--- src/rtl/key_debouncer_pkg.sv ---
// io_pkg: definitions shared by the board-I/O blocks (key debouncer and
// sample tick divider).
//   key_state_t     - per-key debounce FSM states
//   count_width()   - bits needed to hold the values 0..max_count
//   DEFAULT_*       - default sample rate and stability window
package io_pkg;

  typedef enum logic [1:0] {
    RELEASED    = 2'd0,
    PRESS_CHK   = 2'd1,
    PRESSED     = 2'd2,
    RELEASE_CHK = 2'd3
  } key_state_t;

  localparam int DEFAULT_SAMPLE_HZ      = 1000;
  localparam int DEFAULT_STABLE_SAMPLES = 20;

  // Width of a counter that must reach max_count; never less than one bit.
  function automatic int count_width(input int max_count);
    if (max_count < 1) begin
      return 1;
    end
    return $clog2(max_count + 1);
  endfunction

endpackage

--- src/rtl/key_debouncer_sample_tick_gen.sv ---
// sample_tick_gen: free-running divider producing a one-clock strobe every
// DIV clocks. The first strobe appears DIV cycles after reset is released.
// Ports:
//   clk          in   system clock
//   rst          in   synchronous active-high reset
//   sample_tick  out  high while the divider sits at DIV-1
module sample_tick_gen
  import io_pkg::*;
#(
  parameter int DIV = 100_000
) (
  input  logic clk,
  input  logic rst,
  output logic sample_tick
);

  localparam int CW = count_width(DIV - 1);
  localparam logic [CW-1:0] DIV_LAST = CW'(DIV - 1);

  logic [CW-1:0] div_cnt;

  // Count 0..DIV-1 and wrap.
  always_ff @(posedge clk) begin
    if (rst) begin
      div_cnt <= '0;
    end else if (div_cnt == DIV_LAST) begin
      div_cnt <= '0;
    end else begin
      div_cnt <= div_cnt + CW'(1);
    end
  end

  // Decoded from a register, so the strobe is glitch-free and one clock wide.
  assign sample_tick = (div_cnt == DIV_LAST);

endmodule

--- src/rtl/key_debouncer.sv ---
// key_debouncer: synchronises NUM_KEYS raw board keys, debounces each one on
// a divided sample tick and publishes a clean level plus one-clock
// press/release pulses.
// Optional feature (macro KEY_LONG_PRESS_EN): adds parameter LONG_SAMPLES and
// output key_long, a one-clock pulse once a key has been held LONG_SAMPLES
// ticks after its press was accepted (at most once per press).
// Ports:
//   clk          in   system clock
//   rst          in   synchronous active-high reset
//   key_in       in   raw asynchronous key pins
//   key_level    out  debounced level, 1 = pressed
//   key_press    out  one-clock pulse on an accepted 0->1
//   key_release  out  one-clock pulse on an accepted 1->0
//   key_long     out  one-clock long-hold pulse (KEY_LONG_PRESS_EN only)
//   sample_tick  out  debounce sample strobe, every DIV clocks
module key_debouncer
  import io_pkg::*;
#(
  parameter int NUM_KEYS       = 5,
  parameter int CLK_FREQ_HZ    = 100_000_000,
  parameter int SAMPLE_HZ      = DEFAULT_SAMPLE_HZ,
  parameter int STABLE_SAMPLES = DEFAULT_STABLE_SAMPLES,
  parameter int KEY_ACTIVE_LOW = 0
`ifdef KEY_LONG_PRESS_EN
  ,
  parameter int LONG_SAMPLES   = 1000
`endif
) (
  input  logic                clk,
  input  logic                rst,
  input  logic [NUM_KEYS-1:0] key_in,
  output logic [NUM_KEYS-1:0] key_level,
  output logic [NUM_KEYS-1:0] key_press,
  output logic [NUM_KEYS-1:0] key_release,
`ifdef KEY_LONG_PRESS_EN
  output logic [NUM_KEYS-1:0] key_long,
`endif
  output logic                sample_tick
);

  localparam int DIV = CLK_FREQ_HZ / SAMPLE_HZ;
  localparam int CW  = count_width(STABLE_SAMPLES);
  localparam logic [CW-1:0] CNT_LAST = CW'(STABLE_SAMPLES - 1);

  logic [NUM_KEYS-1:0] sync_meta;
  logic [NUM_KEYS-1:0] sync_out;
  logic [NUM_KEYS-1:0] s;

  sample_tick_gen #(
    .DIV(DIV)
  ) u_tick (
    .clk        (clk),
    .rst        (rst),
    .sample_tick(sample_tick)
  );

  // Two-flop synchroniser per key; the first stage may go metastable.
  always_ff @(posedge clk) begin
    if (rst) begin
      sync_meta <= '0;
      sync_out  <= '0;
    end else begin
      sync_meta <= key_in;
      sync_out  <= sync_meta;
    end
  end

  // Normalise polarity so that 1 always means pressed from here on.
  assign s = (KEY_ACTIVE_LOW != 0) ? ~sync_out : sync_out;

  for (genvar i = 0; i < NUM_KEYS; i++) begin : g_key
    key_state_t    state;
    key_state_t    state_next;
    logic [CW-1:0] cnt;
    logic [CW-1:0] cnt_next;
    logic          level_q;
    logic          level_next;
    logic          press_q;
    logic          press_next;
    logic          release_q;
    logic          release_next;

    always_ff @(posedge clk) begin
      if (rst) begin
        state     <= RELEASED;
        cnt       <= '0;
        level_q   <= 1'b0;
        press_q   <= 1'b0;
        release_q <= 1'b0;
      end else begin
        state     <= state_next;
        cnt       <= cnt_next;
        level_q   <= level_next;
        press_q   <= press_next;
        release_q <= release_next;
      end
    end

    // The FSM only advances on sample ticks. The CHK states count agreeing
    // samples; a single disagreeing sample drops back to the stable state.
    // With a one-sample window the CHK states are skipped entirely.
    always_comb begin
      state_next   = state;
      cnt_next     = cnt;
      level_next   = level_q;
      press_next   = 1'b0;
      release_next = 1'b0;
      if (sample_tick) begin
        unique case (state)
          RELEASED: begin
            if (s[i]) begin
              if (STABLE_SAMPLES == 1) begin
                state_next = PRESSED;
                level_next = 1'b1;
                press_next = 1'b1;
              end else begin
                state_next = PRESS_CHK;
                cnt_next   = CW'(1);
              end
            end
          end
          PRESS_CHK: begin
            if (!s[i]) begin
              state_next = RELEASED;
              cnt_next   = '0;
            end else if (cnt == CNT_LAST) begin
              state_next = PRESSED;
              cnt_next   = '0;
              level_next = 1'b1;
              press_next = 1'b1;
            end else begin
              cnt_next = cnt + CW'(1);
            end
          end
          PRESSED: begin
            if (!s[i]) begin
              if (STABLE_SAMPLES == 1) begin
                state_next   = RELEASED;
                level_next   = 1'b0;
                release_next = 1'b1;
              end else begin
                state_next = RELEASE_CHK;
                cnt_next   = CW'(1);
              end
            end
          end
          RELEASE_CHK: begin
            if (s[i]) begin
              state_next = PRESSED;
              cnt_next   = '0;
            end else if (cnt == CNT_LAST) begin
              state_next   = RELEASED;
              cnt_next     = '0;
              level_next   = 1'b0;
              release_next = 1'b1;
            end else begin
              cnt_next = cnt + CW'(1);
            end
          end
          default: begin
            state_next = RELEASED;
            cnt_next   = '0;
          end
        endcase
      end
    end

    assign key_level[i]   = level_q;
    assign key_press[i]   = press_q;
    assign key_release[i] = release_q;

`ifdef KEY_LONG_PRESS_EN
    localparam int HW = count_width(LONG_SAMPLES);
    localparam logic [HW-1:0] HOLD_LAST = HW'(LONG_SAMPLES - 1);

    logic [HW-1:0] hold;
    logic [HW-1:0] hold_next;
    logic          long_done;
    logic          long_done_next;
    logic          long_q;
    logic          long_next;

    always_ff @(posedge clk) begin
      if (rst) begin
        hold      <= '0;
        long_done <= 1'b0;
        long_q    <= 1'b0;
      end else begin
        hold      <= hold_next;
        long_done <= long_done_next;
        long_q    <= long_next;
      end
    end

    // The hold counter saturates at LONG_SAMPLES-1. long_done survives a
    // bounce through RELEASE_CHK so a single press never fires twice; it is
    // only cleared once the release is actually accepted.
    always_comb begin
      hold_next      = hold;
      long_done_next = long_done;
      long_next      = 1'b0;
      if (sample_tick) begin
        if (state == PRESSED && state_next == PRESSED) begin
          if (hold == HOLD_LAST) begin
            if (!long_done) begin
              long_next      = 1'b1;
              long_done_next = 1'b1;
            end
          end else begin
            hold_next = hold + HW'(1);
          end
        end else if (state == PRESSED) begin
          hold_next = '0;
        end
        if (state_next == RELEASED) begin
          long_done_next = 1'b0;
        end
      end
    end

    assign key_long[i] = long_q;
`endif
  end

endmodule

--- config.mk ---
export PLATFORM = asap7
export DESIGN_NAME = key_debouncer
export DESIGN_NICKNAME = d
export VERILOG_FILES = /design/src/rtl/key_debouncer_pkg.sv /design/src/rtl/key_debouncer_sample_tick_gen.sv /design/src/rtl/key_debouncer.sv
export SDC_FILE = /design/constraint.sdc
export NUM_CORES = 1
export LEC_CHECK = 0
export ABC_AREA = 1
export BUFFER_PORTS_ARGS = -buffer_cell BUFx3_ASAP7_75t_R
export CAP_MARGIN = 20
export CORE_AREA = 1.2 1.2 12 16.4
export CORNER = BC
export CTS_CLUSTER_DIAMETER = 15
export DETAILED_ROUTE_END_ITERATION = 10
export DIE_AREA = 0 0 13.2 17.6
export PLACE_DENSITY = 0.66
export SYNTH_ARGS = -nofsm -noshare
export SYNTH_HDL_FRONTEND = slang
export SYNTH_HIERARCHICAL = 1
export SYNTH_MINIMUM_KEEP_SIZE = 0
export SYNTH_SLANG_ARGS = --single-unit
--- constraint.sdc ---
# times in ps, capacitances in fF
create_clock -name clk -period 210 [get_ports clk]
set_input_delay 10.5 -clock clk [delete_from_list [all_inputs] [get_ports clk]]
set_output_delay 10.5 -clock clk [all_outputs]
set_load 5 [all_outputs]
==> results of run 1 <==
[Yosys cell counts, drive strengths merged (7+ instances only)]
library cell and number:
NOR2 80, DFFHQN 77, INV 71, NAND2 69
AOI21 31, BUF 25, OAI21 23, AND2 15
AND3 13, NAND3 13, XOR2 13, XNOR2 11
NOR3 8, AND4 7
[placed cells by master, fill, tap and decap left out, drive strengths merged]
master / n
AND2: 15
AND3: 13
AND4: 7
AND5: 3
AO21: 5
AOI21: 31
AOI211: 5
BUF: 86
DFFHQN: 77
INV: 72
NAND2: 69
NAND3: 13
NOR2: 80
NOR3: 8
OA21: 6
OA211: 6
OAI21: 23
OR2: 2
OR4: 4
XNOR2: 11
XOR2: 13
[stage by stage]
step / hold WS, ps / cell area [um^2] / utilization, % / instances
floorplan: 12.7 / 63.2 / - / 487
global placement: 23.5 / 68.8 / 43.1 / 623
detailed placement: 23.7 / 68.8 / 43.1 / 623
CTS: 5.87 / 72.3 / 45.3 / 656
global route: 5.38 / 72.6 / 45.5 / 659
finish: 7.56 / 72.6 / 45.5 / 659
[flip-flops by register name (all words and copies together) (netlist names)]
register and count:
u_tick/div_cnt 17, g_key.level_q 5, g_key.press_q 5, g_key.state 10
sync_meta 5, g_key.cnt 25, s 5, g_key.release_q 5
[metal layers]
metal | part of all wire [%] | track usage, %
M7 | 0 | 0
M6 | 0 | 0
M5 | 2.3 | 1.95
M4 | 3.9 | 1.58
M3 | 56 | 12.2
M2 | 38 | 10.3
[final timing paths]
path,endpoint,slack (ps),cells past startpoint
max reg2reg,g_key[4].level_q$_SDFFE_PP0P_,3,10
min,sync_meta[1]$_SDFF_PP0_,8,5
max,g_key[4].level_q$_SDFFE_PP0P_,3,10
min reg2reg,s[0]$_SDFF_PP0_,33,1
[cells by family (layout without fill, tap and decap cells)]
kind of cell              after synthesis  in the layout  synth area share [%]
and+or+nand+nor                       214            214                  35.3
buffers and inverters                  96            158                  8.84
DFF                                    77             77                  35.5
AOI/OAI and AO/OA                      76             76                  14.2
xor gates and xnor gates               24             24                  6.12
[worst register-to-register path, stage by stage (launching register included)]
cell	delay (ps)
DFFHQNx1	39
INVx1	17
NAND2x2	11
NOR2x2	8
AND4x2	30
BUFx6f	17
BUFx6f	16
NAND2x2	11
OR4x1	27
NOR2x1	10
AO21x2	13
[power breakdown]
group / switching, uW / internal, uW
clock: 195 / 245
sequential: 4.96 / 554
combinational: 25.7 / 22.6
[cell type report]
| type | instances | share of cell area (%) |
|---|---|---|
| Clock buffer | 13 | 2.67 |
| Sequential cell | 77 | 30.9 |
| Multi-Input combinational cell | 314 | 48.5 |
| Tap cell | 110 | 4.42 |
| Clock inverter | 1 | 0.141 |
| Inverter | 71 | 4.64 |
| Timing Repair Buffer | 73 | 8.76 |
[what timing repair did]
item                                    4_1_cts  5_1_grt
setup buffers                                 1        3
gates resized for setup                       0        2
endpoints found under the setup margin        1        4
endpoints found under the hold margin        16        0
pin swaps                                     1        6
hold buffers                                 18        0
==> results.md, run 1 <==
* Portion of the post-synthesis area used by sequential elements at 35.5%
* P&R area growth vs syn at 15.0%
* Die outline height at 17.6 um
* Largest incremental delay on the critical path at 39 ps
* Number of distinct standard cells referenced by the synthesized netlist at 32
* #FFs+latches synth at 77
* Crit-path max FO at 5
* Worst hold start: key_in[1]
* Power after layout at 1050 uW
* Cell area after technology mapping at 63.2 um^2
* Clock transition at the registers of the reported paths at 19 ps
* Pin count of the biggest net entering global routing at 26
* Mean number of vias per cell at 5.73
* Share of the synthesized area in the top cell type at 35.5%
* Worst path bufs/invs at 3
* DR WL M3 at 530 um
* Tot GR Track Use at 5.39%
* Initial core utilization at 39.6%
* Reg2Reg Launch Point: u_tick/div_cnt[2]$_SDFF_PP0_
* Max Buffers Root-to-Sink at 2
* CP endpoint kind: flip-flop
* Routed length per placed instance at 1.44 um
* Cell accounting for the most synthesized area: DFFHQNx1
* Detailed-routing iteration count for the pre-antenna-repair pass at 4
* Cell family with the largest share of critical-path delay: simple AND/OR/NAND/NOR gates
* Number of primary I/O pins at 23
* CP required at 250 ps
* Final ANT Viol Nets at 0
* Routed length on M2 at 359 um
* Slew Viols, Final at 0
* RSZ-0062 raised after global routing: yes
* Via count of the first global-routing pass at 3881
* Pre-CTS setup slack at -0.0953 ps
* Area of the multi-input gates at 35.2 um^2
* Overall die area at 232 um^2
* CP Launch Point: u_tick/div_cnt[2]$_SDFF_PP0_
* First DRT Iteration DRCs at 39
* Count of input and output buffers at 22
* Share of the cycle needed by the critical path after routing at 98.6%
* Final min period at 207 ps
* Horizontal die dimension at 13.2 um
* Sum of negative setup slack at 0 ps
* Setup-violating endpoint count in the final report at 0
* Startpoint types: flip-flop
* Count of synthesis-stage warnings from yosys at 33
* Slack of the critical path at 2.94 ps
* Post-route clock skew at 3.26 ps
* Power per cell area at 14400 nW/um^2
* Hold/Removal Path Class: in -> reg
* Leading post-synthesis cells by cell area: DFFHQNx1 36%, NAND2x1 8.3%, NOR2x1 8.2%
* Seq. cell area at 22.5 um^2
* Clock tree root buffer cell: BUFx4
* Count of antenna diodes in the layout at 0
* Avg Cell Area, Syn at 0.130 um^2
* Async set-reset flop share out of synthesis at 0%
* Count of max-cap constraint violations at 0
* RD Place Congestion at 0.559
* Headroom to the max-slew limit at 67.6%
* Slew @ Worst Pin at 104 ps
* Synthesized instance count at 487
* Drc violations at 0
* Depth of the CTS H-tree at 3
* Data arrival time of the critical path at 247 ps
* Crit-path cells: INVx1 -> NAND2x2 -> NOR2x2 -> AND4x2 -> BUFx6f -> BUFx6f -> NAND2x2 -> OR4x1 -> NOR2x1 -> AO21x2
* Clock sink total at 77
* Number of hold violations in the final report at 0
* Max Clock Freq at 4830 MHz
* Final layout net count at 553
* Remaining Overflow, GRT at 0
* M4 Wirelength at 37 um
* Post-DP HPWL at 748 um
* Worst Path Class, Setup: reg -> reg
* Fraction of layout cells with a size suffix above 1 at 33.3%
* Placeable core area at 160 um^2
* VDD IR max at 5760 uV
* Outcome: finished, final reports clean
* Dominant register cell in the synthesized netlist: DFFHQNx1
* Total CTS buffers at 9
* Total number of vias at 3777
* Leak at 0.0455 uW
* Post-synth net total at 494
* Row count at 55
* Wire length of the first global-routing pass at 1.66 mm
* Clock tree from TritonCTS: done
* Critical-path top delay cell: DFFHQNx1
* Clock latency of the later-clocked register in the worst-skew pair at 48 ps
* Count of filler cells inserted in the layout at 811
* Total Wirelength at 949 um
Power figures use the tool's default switching activity.
==> run 2, diff against run 1 <==
--- a/config.mk
+++ b/config.mk
@@ -6,7 +6,7 @@
 export NUM_CORES = 1
 export LEC_CHECK = 0
 export ABC_AREA = 1
-export BUFFER_PORTS_ARGS = -buffer_cell BUFx3_ASAP7_75t_R
+export BUFFER_PORTS_ARGS = -buffer_cell BUFx2_ASAP7_75t_R
 export CAP_MARGIN = 20
 export CORE_AREA = 1.2 1.2 12 16.4
 export CORNER = BC
@@ -14,6 +14,7 @@
 export DETAILED_ROUTE_END_ITERATION = 10
 export DIE_AREA = 0 0 13.2 17.6
 export PLACE_DENSITY = 0.66
+export SLEW_MARGIN = 10
 export SYNTH_ARGS = -nofsm -noshare
 export SYNTH_HDL_FRONTEND = slang
 export SYNTH_HIERARCHICAL = 1
==> constraint.sdc (replaced) <==
# times in ps, capacitances in fF
create_clock -name clk -period 210 [get_ports clk]
set_input_delay 0 -clock clk [delete_from_list [all_inputs] [get_ports clk]]
set_output_delay 0 -clock clk [all_outputs]
set_load 5 [all_outputs]
==> run 2 against run 1 <==
Net effect: the flow now finishes with violations (negative setup slack); first-iteration DRC count grew 33%; worst setup slack lost 4.2 ps; wire length grew 2.5%; maximum frequency shrank 2.0%; via count grew 1.1%; core utilization grew 0.50 points; critical endpoint unchanged; largest cell class unchanged; largest power group unchanged.
==> results.md, run 2 (synthesized netlist as in run 1, its figures left out) <==
* Leading cell types in the layout, fill and taps excluded: 77 x DFFHQNx1, 59 x INVx1, 59 x NOR2x1, 58 x NAND2x1, 46 x BUFx2
* Clock transition at the registers of the reported paths at 20 ps
* Reg2Reg Launch Point: u_tick/div_cnt[9]$_SDFF_PP0_
* M4 routing resource usage after global routing at 1.24%
* Detailed-routing iteration count for the pre-antenna-repair pass at 3
* Cell Area, Placed at 68.4 um^2
* Overall die area at 232 um^2
* Clock power frac at 41.6%
* Clock sink total at 77
* Slew Viols, Final at 0
* Count of max-cap constraint violations at 0
* Final min period at 211 ps
* Drc violations at 0
* Internal Pwr Total at 791 uW
* Leak at 0.0455 uW
* Startpoint types: flip-flop
* Data arrival time of the critical path at 252 ps
* Row count at 55
* Max FFs per register at 25
* Worst Path Class, Setup: reg -> reg
* Most flop-heavy register: g_key.cnt
* Worst-case hold path end point: sync_meta[1]$_SDFF_PP0_
* Critical-path top delay cell: DFFHQNx1
* Horizontal die dimension at 13.2 um
* VDD IR max at 4730 uV
* Most Crowded Layer GR: M3
* Power share of the combinational group at 4.8%
* P&R area growth vs syn at 16.2%
* M2 usage in global routing at 10.5%
* Post-DP HPWL at 744 um
* Pin count of the biggest net entering global routing at 26
* Hold depth at 6
* Remaining Overflow, GRT at 0
* Switching Fraction at 24.1%
* Final layout net count at 564
* Number of primary I/O pins at 23
* Via count of the first global-routing pass at 3935
* Outcome: finished, violations left
* Wire length of the first global-routing pass at 1.69 mm
* Total Wirelength at 973 um
* Power per cell area at 14200 nW/um^2
* Leading registers by flop count: g_key.cnt (25), u_tick/div_cnt (17), g_key.state (10)
* Worst R2R Path Depth at 8
* Cell family with the largest share of critical-path delay: simple AND/OR/NAND/NOR gates
* Total number of vias at 3820
* Crit-path cells: NOR2x2 -> AND4x1 -> AND4x2 -> BUFx6f -> NAND2x2 -> OR4x1 -> NOR2x1 -> AO21x2
* Count of antenna diodes in the layout at 0
* Post-route design area at 73.4 um^2
* Clock tree from TritonCTS: done
* Largest incremental delay on the critical path at 47 ps
* RSZ-0062 raised after global routing: yes
* Clock tree root buffer cell: BUFx4
* Final core utilization at 46.0%
* First DRT Iteration DRCs at 52
* M3 usage at 12.6%
* Slack of the critical path at -1.22 ps
* Max Clock Freq at 4730 MHz
* Placeable core area at 160 um^2
* CP Launch Point: u_tick/div_cnt[9]$_SDFF_PP0_
* Crit-path max FO at 7
* Post-route clock skew at 3.43 ps
* Leading cell type in the layout, fill and taps excluded: DFFHQNx1
* Depth of the CTS H-tree at 3
* Violated checks: negative setup slack
* RD Place Congestion at 0.557
* Count of input and output buffers at 22
* Number of hold violations in the final report at 0
* Worst hold start: key_in[1]
* Setup-violating endpoint count in the final report at 1
* Mean number of vias per cell at 5.68
* Die outline height at 17.6 um
* Hold/Removal Path Class: in -> reg
* Total CTS buffers at 9
* FF-to-FF setup slack at -1 ps
* Headroom to the max-slew limit at 65.6%
* CP required at 251 ps
* Slew @ Worst Pin at 110 ps
* CP endpoint kind: flip-flop
* Initial core utilization at 39.6%
* Fraction of layout cells with a size suffix above 1 at 35.2%
* Net Sw Power at 251 uW
* Share of the cycle needed by the critical path after routing at 101%
* Worst path bufs/invs at 1
* Tot GR Track Use at 5.48%
* Clock latency of the later-clocked register in the worst-skew pair at 49 ps
* Destination of the worst register-to-register timing path: g_key[4].level_q$_SDFFE_PP0P_
* Max Buffers Root-to-Sink at 2
* Count of filler cells inserted in the layout at 820
* Routed length per placed instance at 1.45 um
* Final ANT Viol Nets at 0
* Seq pwr share at 53.6%
* Power after layout at 1040 uW
-- run 2: per-layer routing --
metal	part of all wire (%)	up-vias	routed length, um
M1	-	1659	-
M2	38	2061	367
M3	56	76	548
M4	3.4	24	33
M5	2.4	0	23
M6	0	0	0
M7	0	-	0
-- run 2: worst register-to-register path: cells and delay by family, from the launching register on --
family                 cells  stage delay, ps
AOI/OAI and AO/OA          1              13
DFF                        1              47
and+or+nand+nor            6             122
buffers and inverters      1              22
-- run 2: how the worst max path moves through the flow --
stage                                               end  depth (start not counted)
after floorplan            g_key[1].cnt[3]$_SDFFE_PP0P_                         11
after global placement    g_key[3].level_q$_SDFFE_PP0P_                         11
after detailed placement  g_key[4].level_q$_SDFFE_PP0P_                          8
after CTS                                   sample_tick                          6
after global routing      g_key[4].level_q$_SDFFE_PP0P_                          9
final                     g_key[4].level_q$_SDFFE_PP0P_                          8
-- run 2: power by group through the flow --
stage,Sequential [uW],Clock [uW],Combinational [uW]
after floorplan,580,0,33.7
after global placement,580,0,40.1
after detailed placement,580,0,40.5
after CTS,558,439,49.8
after global routing,558,457,52.6
final,558,434,50.3
-- run 2: cell type report --
class / count / area, um^2 / area share (%)
flip-flops and latches: 77 / 22.5 / 30.6
inverters: 71 / 3.38 / 4.61
well taps: 110 / 3.21 / 4.37
multi-input cells: 314 / 35.2 / 48.0
repair buffers: 84 / 6.88 / 9.37
clock inverters: 5 / 0.656 / 0.894
clock buffers: 11 / 1.59 / 2.16
-- run 2: timing repair --
item                                    in CTS  in global routing
gates resized for setup                      1                  4
hold buffers                                24                  0
endpoints found under the hold margin       13                  0
endpoints found under the setup margin       1                 18
pin swaps                                    1                  8
setup buffers                                0                  9
-- run 2: per-stage QoR --
stage               hold WS (ps)  setup TNS (ps)  worst slack (ps)  instances
detailed placement          13.9          -0.847            -0.847        623
global route                5.81           -19.5             -5.85        672
CTS                         6.23               0            0.0318        663
global placement            13.7               0              1.69        623
finish                      8.42           -1.22             -1.22        672
floorplan                   2.15            -337             -19.2        487
==> run 3, diff against run 2 <==
--- a/config.mk
+++ b/config.mk
@@ -7,9 +7,9 @@
 export LEC_CHECK = 0
 export ABC_AREA = 1
 export BUFFER_PORTS_ARGS = -buffer_cell BUFx2_ASAP7_75t_R
-export CAP_MARGIN = 20
 export CORE_AREA = 1.2 1.2 12 16.4
 export CORNER = BC
+export CTS_BUF_LIST = BUFx16f_ASAP7_75t_R
 export CTS_CLUSTER_DIAMETER = 15
 export DETAILED_ROUTE_END_ITERATION = 10
 export DIE_AREA = 0 0 13.2 17.6
==> run 3 against run 2 <==
Net effect: the flow still finishes with violations (negative setup slack); via count is 1.2% lower; combinational power is 5.2% lower; die area stayed put; cell count is 1.6% lower; worst hold slack worse by 4.5 ps.
==> results.md, run 3 (synthesized netlist as in run 1, its figures left out) <==
* Outcome: finished, violations left
* Violated checks: negative setup slack
* FF-to-FF setup slack at -0.5 ps
* Depth of the CTS H-tree at 3
* Data arrival time of the critical path at 242 ps
* Max FFs per register at 25
* Placeable core area at 160 um^2
* RSZ-0062 raised after global routing: yes
* M4 Wirelength at 44 um
* Sum of negative setup slack at -0.521 ps
* Overall die area at 232 um^2
* Final layout net count at 553
* Fraction of layout cells with a size suffix above 1 at 33.9%
* Largest incremental delay on the critical path at 44 ps
* Remaining Overflow, GRT at 0
* Crit-path max FO at 7
* Clock transition at the registers of the reported paths at 9 ps
* Clock tree root buffer cell: BUFx16f
* Max Buffers Root-to-Sink at 2
* Share of the cycle needed by the critical path after routing at 100%
* Count of input and output buffers at 22
* Worst Path Class, Setup: reg -> reg
* Routed length on M2 at 357 um
* Startpoint types: flip-flop
* Headroom to the max-slew limit at 66.2%
* Final min period at 211 ps
* Number of hold violations in the final report at 0
* Slack of the critical path at -0.521 ps
* Most flop-heavy register: g_key.cnt
* Final core utilization at 46.5%
* Initial core utilization at 39.6%
* DR WL M3 at 537 um
* Hold/Removal Path Class: in -> reg
* Count of antenna diodes in the layout at 0
* Worst hold start: rst
* Clock tree from TritonCTS: done
* Tot GR Track Use at 5.50%
* Worst R2R Path Depth at 9
* CP Launch Point: u_tick/div_cnt[9]$_SDFF_PP0_
* First DRT Iteration DRCs at 54
* Max Clock Freq at 4750 MHz
* CP endpoint kind: flip-flop
* Slew Viols, Final at 0
* Die outline height at 17.6 um
* P&R area growth vs syn at 17.4%
* Row count at 55
* Number of primary I/O pins at 23
* Clock latency of the later-clocked register in the worst-skew pair at 38 ps
* Critical path destination: g_key[4].level_q$_SDFFE_PP0P_
* Power after layout at 1330 uW
* Horizontal die dimension at 13.2 um
* Critical-path top delay cell: DFFHQNx1
* Via count of the first global-routing pass at 3906
* Wire length of the first global-routing pass at 1.68 mm
* Post-DP HPWL at 744 um
* Leading registers by flop count: g_key.cnt (25), u_tick/div_cnt (17), g_key.state (10)
* Total number of vias at 3773
* Destination of the worst register-to-register timing path: g_key[4].level_q$_SDFFE_PP0P_
* RD Place Congestion at 0.557
* Count of max-cap constraint violations at 0
* Total Wirelength at 958 um
* Total CTS buffers at 9
* Slew @ Worst Pin at 108 ps
* Final hold slack at 3.91 ps
* Power per cell area at 17900 nW/um^2
* Mean number of vias per cell at 5.71
* Pin count of the biggest net entering global routing at 26
* Leading cell types in the layout, fill and taps excluded: 77 x DFFHQNx1, 59 x INVx1, 59 x NOR2x1, 58 x NAND2x1, 39 x BUFx2
* Routed length per placed instance at 1.45 um
* Detailed-routing iteration count for the pre-antenna-repair pass at 4
* Crit-path cells: NOR2x2 -> AND4x1 -> AND4x2 -> BUFx6f -> NAND2x2 -> INVx1 -> AND3x1 -> NAND2x1 -> AO21x2
* Drc violations at 0
* VDD IR max at 9800 uV
* Leak at 0.0465 uW
* Post-route clock skew at 3.13 ps
* Clock sink total at 77
* Leading cell type in the layout, fill and taps excluded: DFFHQNx1
* CP required at 242 ps
* Final ANT Viol Nets at 0
* Reg2Reg Launch Point: u_tick/div_cnt[9]$_SDFF_PP0_
* Setup-violating endpoint count in the final report at 1
## run 3: power breakdown
part	internal, uW	total (uW)	switching, uW	leakage [uW]
clock network	448	713	264	0.00363
registers	561	566	5.03	0.0127
logic	21.9	47.7	25.8	0.0302
total	1030	1330	295	0.0465
## run 3: timing repair
action | in CTS | in global routing
hold buffers | 17 | 0
hold endpoints to repair | 12 | 0
resized for setup | 0 | 3
endpoints found under the setup margin | 0 | 8
setup buffers | 0 | 5
## run 3: per-layer routing
metal | vias up | GRT usage (%) | share of wire (%)
M4 | 24 | 1.88 | 4.6
M3 | 77 | 12.5 | 56
M2 | 2036 | 10.5 | 37
M1 | 1636 | - | -
M6 | 0 | 0 | 0
M7 | - | 0 | 0
M5 | 0 | 1.52 | 2.0
## run 3: final cells by class
| type | count | area, um^2 |
|---|---|---|
| clock buffers | 10 | 3.21 |
| clock inverters | 6 | 0.714 |
| inverters | 71 | 3.37 |
| repair buffers | 73 | 5.93 |
| multi-input cells | 314 | 35.2 |
| well taps | 110 | 3.21 |
| flip-flops and latches | 77 | 22.5 |
| fillers | 790 | 85.5 |
## run 3: worst min-delay path by stage
stage	end	cells past startpoint
finish	g_key[4].cnt[1]$_SDFFE_PP0P_	4
global route	g_key[4].cnt[1]$_SDFFE_PP0P_	4
CTS	g_key[4].cnt[1]$_SDFFE_PP0P_	4
detailed placement	sync_meta[2]$_SDFF_PP0_	2
global placement	sync_meta[2]$_SDFF_PP0_	2
floorplan	sync_meta[0]$_SDFF_PP0_	1
## run 3: worst max-delay path: cells and delay by family, from the launching register on
| family | cells | cell delay, ps |
|---|---|---|
| and+or+nand+nor | 6 | 108 |
| buffers and inverters | 2 | 30 |
| DFF | 1 | 44 |
| AOI/OAI and AO/OA | 1 | 19 |
## run 3: through the flow
step	setup slack, ps	instance area (um^2)	instances
floorplan	-19.2	63.2	487
global route	-5.53	74.1	661
CTS	0.499	73.6	656
detailed placement	-0.847	68.4	623
finish	-0.521	74.1	661
global placement	1.69	68.4	623
